## config.mk

```make
export PLATFORM = asap7
export DESIGN_NAME = nec_ir_frame_decoder
export DESIGN_NICKNAME = d
export VERILOG_FILES = /design/src/rtl/nec_ir_pkg.sv /design/src/rtl/nec_ir_input_filter.sv /design/src/rtl/nec_ir_frame_decoder.sv
export SDC_FILE = /design/constraint.sdc
export NUM_CORES = 1
export LEC_CHECK = 0
export ABC_AREA = 0
export BUFFER_PORTS_ARGS = -buffer_cell BUFx2_ASAP7_75t_R
export CAP_MARGIN = 5
export CORE_MARGIN = 1
export CORE_UTILIZATION = 40
export CORNER = TC
export CTS_CLUSTER_DIAMETER = 10
export DETAILED_ROUTE_END_ITERATION = 10
export PLACE_DENSITY_LB_ADDON = 0.05
export SLEW_MARGIN = 25
export SYNTH_ARGS = -nofsm -noshare
export SYNTH_HDL_FRONTEND = slang
export SYNTH_SLANG_ARGS = --single-unit
```

## constraint.sdc

```tcl
# times in ps, capacitances in fF
create_clock -name wb_clk_i -period 1330 [get_ports wb_clk_i]
set_clock_uncertainty 10 [all_clocks]
set_input_delay 266 -clock wb_clk_i [delete_from_list [all_inputs] [get_ports wb_clk_i]]
set_output_delay 266 -clock wb_clk_i [all_outputs]
set_load 2 [all_outputs]
```

## src/rtl/nec_ir_pkg.sv

```systemverilog
// Shared types and timing windows for the NEC IR frame decoder.
// All widths are in sample-strobe units (1/8 of an NEC unit).
package nec_ir_pkg;

    typedef enum logic [2:0] {
        StIdle,
        StLeadMark,
        StLeadSpace,
        StBitMark,
        StBitSpace,
        StStop,
        StRptStop
    } nec_state_e;

    localparam logic [7:0] LeadMarkMin  = 8'd112;
    localparam logic [7:0] LeadMarkMax  = 8'd144;
    localparam logic [7:0] LeadSpaceMin = 8'd56;
    localparam logic [7:0] LeadSpaceMax = 8'd72;
    localparam logic [7:0] RptSpaceMin  = 8'd24;
    localparam logic [7:0] RptSpaceMax  = 8'd40;
    localparam logic [7:0] BitMarkMin   = 8'd4;
    localparam logic [7:0] BitMarkMax   = 8'd12;
    localparam logic [7:0] Space0Min    = 8'd4;
    localparam logic [7:0] Space0Max    = 8'd12;
    localparam logic [7:0] Space1Min    = 8'd16;
    localparam logic [7:0] Space1Max    = 8'd32;
    localparam logic [7:0] Timeout      = 8'd160;

    // Byte positions in the LSB-first shift register.
    localparam int unsigned AddrLsb    = 0;
    localparam int unsigned AddrInvLsb = 8;
    localparam int unsigned CmdLsb     = 16;
    localparam int unsigned CmdInvLsb  = 24;

    function automatic logic in_window(input logic [7:0] w, input logic [7:0] lo,
                                       input logic [7:0] hi);
        return (w >= lo) && (w <= hi);
    endfunction

endpackage

```

## src/rtl/nec_ir_input_filter.sv

```systemverilog
// Synchroniser, sample prescaler and 3-sample majority filter for the raw IR pin.
// Emits one-cycle mark edge strobes, delayed one cycle after the sample strobe that saw them.
module nec_ir_input_filter #(
    parameter int unsigned SAMPLE_DIV    = 2813,
    parameter bit          IR_ACTIVE_LOW = 1'b1
) (
    input  logic wb_clk_i,
    input  logic wb_rst_i,
    input  logic ir_i,
    output logic sample_stb_o,
    output logic mark_rise_o,
    output logic mark_fall_o
);

    // Raw pin level when no carrier is present; reset to it so reset never looks like an edge.
    localparam logic        IdleLevel = IR_ACTIVE_LOW;
    localparam logic [15:0] PrescLast = 16'(SAMPLE_DIV - 1);

    logic [1:0]  sync_q;
    logic [15:0] presc_q, presc_d;
    logic [2:0]  hist_q, hist_d;
    logic        mark_q, mark_d;
    logic        rise_q, rise_d;
    logic        fall_q, fall_d;

    assign sample_stb_o = (presc_q == PrescLast);
    assign mark_rise_o  = rise_q;
    assign mark_fall_o  = fall_q;

    always_comb begin
        presc_d = sample_stb_o ? 16'd0 : presc_q + 16'd1;
        hist_d  = hist_q;
        mark_d  = mark_q;
        rise_d  = 1'b0;
        fall_d  = 1'b0;
        if (sample_stb_o) begin
            hist_d = {hist_q[1:0], sync_q[1]};
            mark_d = ((hist_d[0] & hist_d[1]) | (hist_d[0] & hist_d[2]) | (hist_d[1] & hist_d[2]))
                     ^ IR_ACTIVE_LOW;
            rise_d = mark_d & ~mark_q;
            fall_d = ~mark_d & mark_q;
        end
    end

    always_ff @(posedge wb_clk_i or posedge wb_rst_i) begin
        if (wb_rst_i) begin
            sync_q  <= {2{IdleLevel}};
            presc_q <= 16'd0;
            hist_q  <= {3{IdleLevel}};
            mark_q  <= 1'b0;
            rise_q  <= 1'b0;
            fall_q  <= 1'b0;
        end else begin
            sync_q  <= {sync_q[0], ir_i};
            presc_q <= presc_d;
            hist_q  <= hist_d;
            mark_q  <= mark_d;
            rise_q  <= rise_d;
            fall_q  <= fall_d;
        end
    end

endmodule

```

## src/rtl/nec_ir_frame_decoder.sv

```systemverilog
// NEC IR frame decoder: width measurement, protocol FSM, inverse-byte check and output strobes.
// Consumes filtered mark edges from nec_ir_input_filter.
module nec_ir_frame_decoder
    import nec_ir_pkg::*;
#(
    parameter int unsigned SAMPLE_DIV    = 2813,
    parameter bit          IR_ACTIVE_LOW = 1'b1
) (
    input  logic       wb_clk_i,
    input  logic       wb_rst_i,
    input  logic       enable_i,
    input  logic       ir_i,
    output logic       frame_valid_o,
    output logic       repeat_o,
    output logic       error_o,
    output logic [7:0] addr_o,
    output logic [7:0] data_o,
    output logic       busy_o
);

    logic sample_stb, mark_rise, mark_fall, mark_edge;

    nec_ir_input_filter #(
        .SAMPLE_DIV    (SAMPLE_DIV),
        .IR_ACTIVE_LOW (IR_ACTIVE_LOW)
    ) u_filter (
        .wb_clk_i     (wb_clk_i),
        .wb_rst_i     (wb_rst_i),
        .ir_i         (ir_i),
        .sample_stb_o (sample_stb),
        .mark_rise_o  (mark_rise),
        .mark_fall_o  (mark_fall)
    );

    assign mark_edge = mark_rise | mark_fall;

    nec_state_e  state_q, state_d;
    logic [7:0]  width_q, width_d;
    logic [4:0]  bit_cnt_q, bit_cnt_d;
    logic [31:0] sr_q, sr_d;
    logic [7:0]  addr_q, addr_d, data_q, data_d;
    logic        last_valid_q, last_valid_d;
    logic        frame_valid_q, frame_valid_d;
    logic        repeat_q, repeat_d;
    logic        error_q, error_d;
    logic        sp0_hit, sp1_hit, inv_ok;

    assign sp0_hit = in_window(width_q, Space0Min, Space0Max);
    assign sp1_hit = in_window(width_q, Space1Min, Space1Max);
    assign inv_ok  = ((sr_q[AddrLsb +: 8] ^ sr_q[AddrInvLsb +: 8]) == 8'hFF)
                  && ((sr_q[CmdLsb +: 8] ^ sr_q[CmdInvLsb +: 8]) == 8'hFF);

    // Width is the sample count since the previous edge, so it is read before being cleared.
    always_comb begin
        width_d = width_q;
        if (mark_edge) begin
            width_d = 8'd0;
        end else if (sample_stb && width_q != 8'hFF) begin
            width_d = width_q + 8'd1;
        end
    end

    always_comb begin
        state_d       = state_q;
        bit_cnt_d     = bit_cnt_q;
        sr_d          = sr_q;
        addr_d        = addr_q;
        data_d        = data_q;
        last_valid_d  = last_valid_q;
        frame_valid_d = 1'b0;
        repeat_d      = 1'b0;
        error_d       = 1'b0;
        if (!enable_i) begin
            state_d   = StIdle;
            bit_cnt_d = 5'd0;
            sr_d      = 32'd0;
        end else begin
            unique case (state_q)
                StIdle: if (mark_rise) state_d = StLeadMark;
                StLeadMark: if (mark_fall) begin
                    if (in_window(width_q, LeadMarkMin, LeadMarkMax)) begin
                        state_d = StLeadSpace;
                    end else begin
                        error_d = 1'b1;
                        state_d = StIdle;
                    end
                end
                StLeadSpace: if (mark_rise) begin
                    if (in_window(width_q, LeadSpaceMin, LeadSpaceMax)) begin
                        bit_cnt_d = 5'd0;
                        sr_d      = 32'd0;
                        state_d   = StBitMark;
                    end else if (in_window(width_q, RptSpaceMin, RptSpaceMax)) begin
                        state_d = StRptStop;
                    end else begin
                        error_d = 1'b1;
                        state_d = StIdle;
                    end
                end
                StBitMark: if (mark_fall) begin
                    if (in_window(width_q, BitMarkMin, BitMarkMax)) begin
                        state_d = StBitSpace;
                    end else begin
                        error_d = 1'b1;
                        state_d = StIdle;
                    end
                end
                StBitSpace: if (mark_rise) begin
                    if (sp0_hit || sp1_hit) begin
                        sr_d = {sp1_hit, sr_q[31:1]};
                        if (bit_cnt_q == 5'd31) begin
                            state_d = StStop;
                        end else begin
                            bit_cnt_d = bit_cnt_q + 5'd1;
                            state_d   = StBitMark;
                        end
                    end else begin
                        error_d = 1'b1;
                        state_d = StIdle;
                    end
                end
                StStop: if (mark_fall) begin
                    state_d = StIdle;
                    if (in_window(width_q, BitMarkMin, BitMarkMax) && inv_ok) begin
                        addr_d        = sr_q[AddrLsb +: 8];
                        data_d        = sr_q[CmdLsb +: 8];
                        frame_valid_d = 1'b1;
                        last_valid_d  = 1'b1;
                    end else begin
                        error_d = 1'b1;
                        if (in_window(width_q, BitMarkMin, BitMarkMax)) last_valid_d = 1'b0;
                    end
                end
                StRptStop: if (mark_fall) begin
                    state_d = StIdle;
                    if (in_window(width_q, BitMarkMin, BitMarkMax) && last_valid_q) begin
                        repeat_d = 1'b1;
                    end else begin
                        error_d = 1'b1;
                    end
                end
                default: state_d = StIdle;
            endcase
            // An edge in the same cycle is classified instead of timing out.
            if (!mark_edge && width_q == Timeout && state_q != StIdle) begin
                error_d = 1'b1;
                state_d = StIdle;
            end
        end
    end

    always_ff @(posedge wb_clk_i or posedge wb_rst_i) begin
        if (wb_rst_i) begin
            state_q       <= StIdle;
            width_q       <= 8'd0;
            bit_cnt_q     <= 5'd0;
            sr_q          <= 32'd0;
            addr_q        <= 8'd0;
            data_q        <= 8'd0;
            last_valid_q  <= 1'b0;
            frame_valid_q <= 1'b0;
            repeat_q      <= 1'b0;
            error_q       <= 1'b0;
        end else begin
            state_q       <= state_d;
            width_q       <= width_d;
            bit_cnt_q     <= bit_cnt_d;
            sr_q          <= sr_d;
            addr_q        <= addr_d;
            data_q        <= data_d;
            last_valid_q  <= last_valid_d;
            frame_valid_q <= frame_valid_d;
            repeat_q      <= repeat_d;
            error_q       <= error_d;
        end
    end

    assign frame_valid_o = frame_valid_q;
    assign repeat_o      = repeat_q;
    assign error_o       = error_q;
    assign addr_o        = addr_q;
    assign data_o        = data_q;
    assign busy_o        = (state_q != StIdle);

endmodule

```

==> summary.txt <==
GRT
  – Number of global-route vias before repair: around 3900
  – Maximum number of pins on one net before global-route repair: 58
  – First-pass GRT wire length: 1920 um
  – Total grt overflow: 0
  – M4 Use GR: 0.0176
  – M3 usage: 0.126
  – Routing usage on M2: 0.151
  – Busiest layer in global routing: M2
  – Gr usage total: 0.0650

Worst setup path
  – Worst path depth: 3
  – Worst EP arrival: 251 ps
  – Crit Path Category: reg -> out
  – Setup crit start kind: flip-flop
  – CP endpoint kind: output pin
  – Slowest cell delay on critical path: about 110 ps
  – Crit path cell chain: AND3x1 -> INVx1 -> BUFx2
  – Required @ worst endpoint: approximately 1100 ps
  – CP Max Fanout: 15
  – Reg2reg path depth: 6
  – CP bufs+invs: 2
  – Crit path max-delay family: flip-flops
  – CP max stage cell: DFFASRHQNx1

Cells and area
  – Final non-filler cell total: 636
  – Area Growth Syn to Fin: 12.4%
  – Share of cells above drive strength 1: 0.226
  – Final instance area: just under 80 um^2
  – Fillers: 844
  – Antenna Cells: 0
  – Nets: 540

Yosys
  – Synthesized area per cell: between 0.15 and 0.2 um^2
  – Top_reg_cell synth: DFFASRHQNx1
  – Commonest cells post-synth: 91 x DFFASRHQNx1, 42 x INVx1, 31 x OAI22x1, 26 x BUFx2, 25 x AND2x2
  – Mapped Area: 69.2 um^2
  – Top cell type's share of synthesized area: 0.499
  – Post-synth top area cell: DFFASRHQNx1
  – Warnings, synthesis: 1
  – Synth Register Bits: 91
  – Most common cell in the netlist: DFFASRHQNx1
  – Post-synth ARST share: 1.00
  – Cell variety after synth: 32
  – Seq/Total Area, Yosys: 0.499
  – Synth Instances: 435
  – Synth area leaders: DFFASRHQNx1 50%, OAI22x1 6.5%, XOR2x2 3.9%, AOI21x1 3.5%, AND2x2 3.2%

Routing
  – WL per Instance: ~1.8 um
  – Post-route ant nets: 0
  – DRT iter0 DRCs: about 110
  – Pre-Repair DR Iteration Count: 3
  – Vias: ~4300
  – Routed WL: 1170 um
  – DRC: 0
  – Routed vias/inst: between 6 and 7

CTS
  – Sink Count: 91
  – Worst-path clk slew: around 26 ps
  – Clk buf depth: 2
  – Clk root buf: BUFx4
  – # H-tree levels: 3
  – Insertion delay to the later sink of the worst-skew pair: 67 ps
  – TritonCTS clock tree: built
  – Number of post-CTS setup repair buffers: 0
  – # resized after CTS: 0
  – Clock buffer count from CTS: 9
  – Hold_buf cts: 0

Timing
  – Max-slew violations: 0
  – Tmin final: 527 ps
  – Worst setup margin: 803 ps
  – Worst slew margin: 0.411
  – Fin. Hold Viols: 0
  – RSZ-0062 raised after global routing: false
  – Setup_tns: 0 ps
  – F_max: 1900 MHz
  – Setup violations, final: 0
  – Hold WS: 36.4 ps
  – Final worst path period share: 0.396
  – Worst-Margin Slew: 188 ps

Status
  – Status: complete, no violations

Min path
  – WHS Path Cells: 1
  – Worst Hold Class: reg -> reg

Power and ir drop
  – Pwr/cell area: 1370 mW/mm^2
  – Leak pwr: 55.2 nW
  – Worst vdd ir: 0.000433 V

Floorplanning
  – Rows: 48
  – Die Width: 15.2 um
  – Die area: 230 um^2
  – Ports: 24
  – Die Ht: 15.2 um
  – Core area: 170 um^2
  – Initial Utilization: 0.407

Place
  – Post-DP HPWL: about 800 um
  – Placed insts: 621
  – Placed instance area: around 76 um^2
  – Placer Congestion: 0.533
  – DP Worst Slack: about 790 ps
  – Count of input and output buffers: 23

Flow run
  – Maxcap violations: 0
==> worst reg2reg max path: cells and delay by family, from the launching register on <==
| family | cells | stage delay [ps] |
|---|---|---|
| compound gates | 1 | 12 |
| flops | 1 | 102 |
| simple gates | 5 | 265 |
==> worst paths after layout <==
check,start,to,slack [ps]
max,state_q[2]$_DFFE_PP0P_,busy_o,803
min,u_filter.sync_q[0]$_DFF_PP1_,u_filter.sync_q[1]$_DFF_PP1_,36
max reg2reg,width_q[3]$_DFFE_PP0P_,data_o[1]$_DFFE_PP0P_,921
min reg2reg,u_filter.sync_q[0]$_DFF_PP1_,u_filter.sync_q[1]$_DFF_PP1_,36
max in group asynchronous,wb_rst_i,u_filter.hist_q[0]$_DFFE_PP1P_,932
min in group asynchronous,wb_rst_i,width_q[4]$_DFFE_PP0P_,209
==> per-stage QoR <==
| stage | utilization | total power [mW] |
|---|---|---|
| after floorplan | - | 0.0641 |
| after global placement | 0.446 | 0.0652 |
| after detailed placement | 0.449 | 0.0658 |
| after CTS | 0.457 | 0.108 |
| after global routing | 0.457 | 0.112 |
| final | 0.457 | 0.107 |
==> area by class of cell <==
type                            count  area [um^2]  share of cell area
Timing Repair Buffer               27         2.38              0.0306
Inverter                           42         1.87              0.0240
Multi-Input combinational cell    274         30.8               0.397
Sequential cell                    91         34.5               0.444
Tap cell                           96         2.80              0.0360
Tie cell                           91         3.98              0.0512
Clock inverter                      4        0.335             0.00431
Clock buffer                       11         1.06              0.0137
==> power breakdown <==
group	internal (mW)	switching, mW	total [mW]
clock	0.0152	0.0276	0.0428
sequential	0.0505	0.00159	0.0521
combinational	0.00379	0.00817	0.0120
==> registers in the layout, indices dropped and copies added (netlist names) <==
signal                flops
sr_q                     32
u_filter.presc_q         16
addr_o                    8
data_o                    8
width_q                   8
bit_cnt_q                 5
state_q                   3
u_filter.hist_q           2
u_filter.sync_q           2
error_o                   1
frame_valid_o             1
last_valid_q              1
repeat_o                  1
u_filter.mark_fall_o      1
u_filter.mark_q           1
u_filter.mark_rise_o      1
==> cells in the final DEF, fill, tap and decap left out, drive strengths merged, types with 2 or more instances in the layout <==
cell type,count
OA211,5
AOI21,21
XNOR2,12
AO21,11
NAND3,3
BUF,38
OAI22,31
OR2,3
NOR2,20
OR5,7
INV,46
AND2,25
AND5,3
OAI21,9
AND4,13
NAND2,16
TIEHI,91
OR4,10
AO32,3
AND3,21
AO31,2
AOI22,2
OR3,23
DFFASRHQN,91
XOR2,17
OA21,12
==> metal layers <==
| layer | wire (um) | share of wire |
|---|---|---|
| M2 | 491 | 0.42 |
| M3 | 574 | 0.49 |
| M4 | 66 | 0.057 |
| M5 | 35 | 0.030 |
| M6 | 0 | 0 |
| M7 | 0 | 0 |
==> cell families (layout without fill, tap and decap cells) <==
kind of cell,Yosys count,count (layout),synth area share
AND/OR/NAND/NOR,145,145,0.197
AO/OA/AOI/OAI,99,99,0.180
flip-flops,91,91,0.499
buffers and inverters,69,84,0.0552
XOR/XNOR,29,29,0.0672
adder cells (fa/ha/maj),1,1,0.00190
other,1,91,0.000632
(Power assumes the default switching activity.)
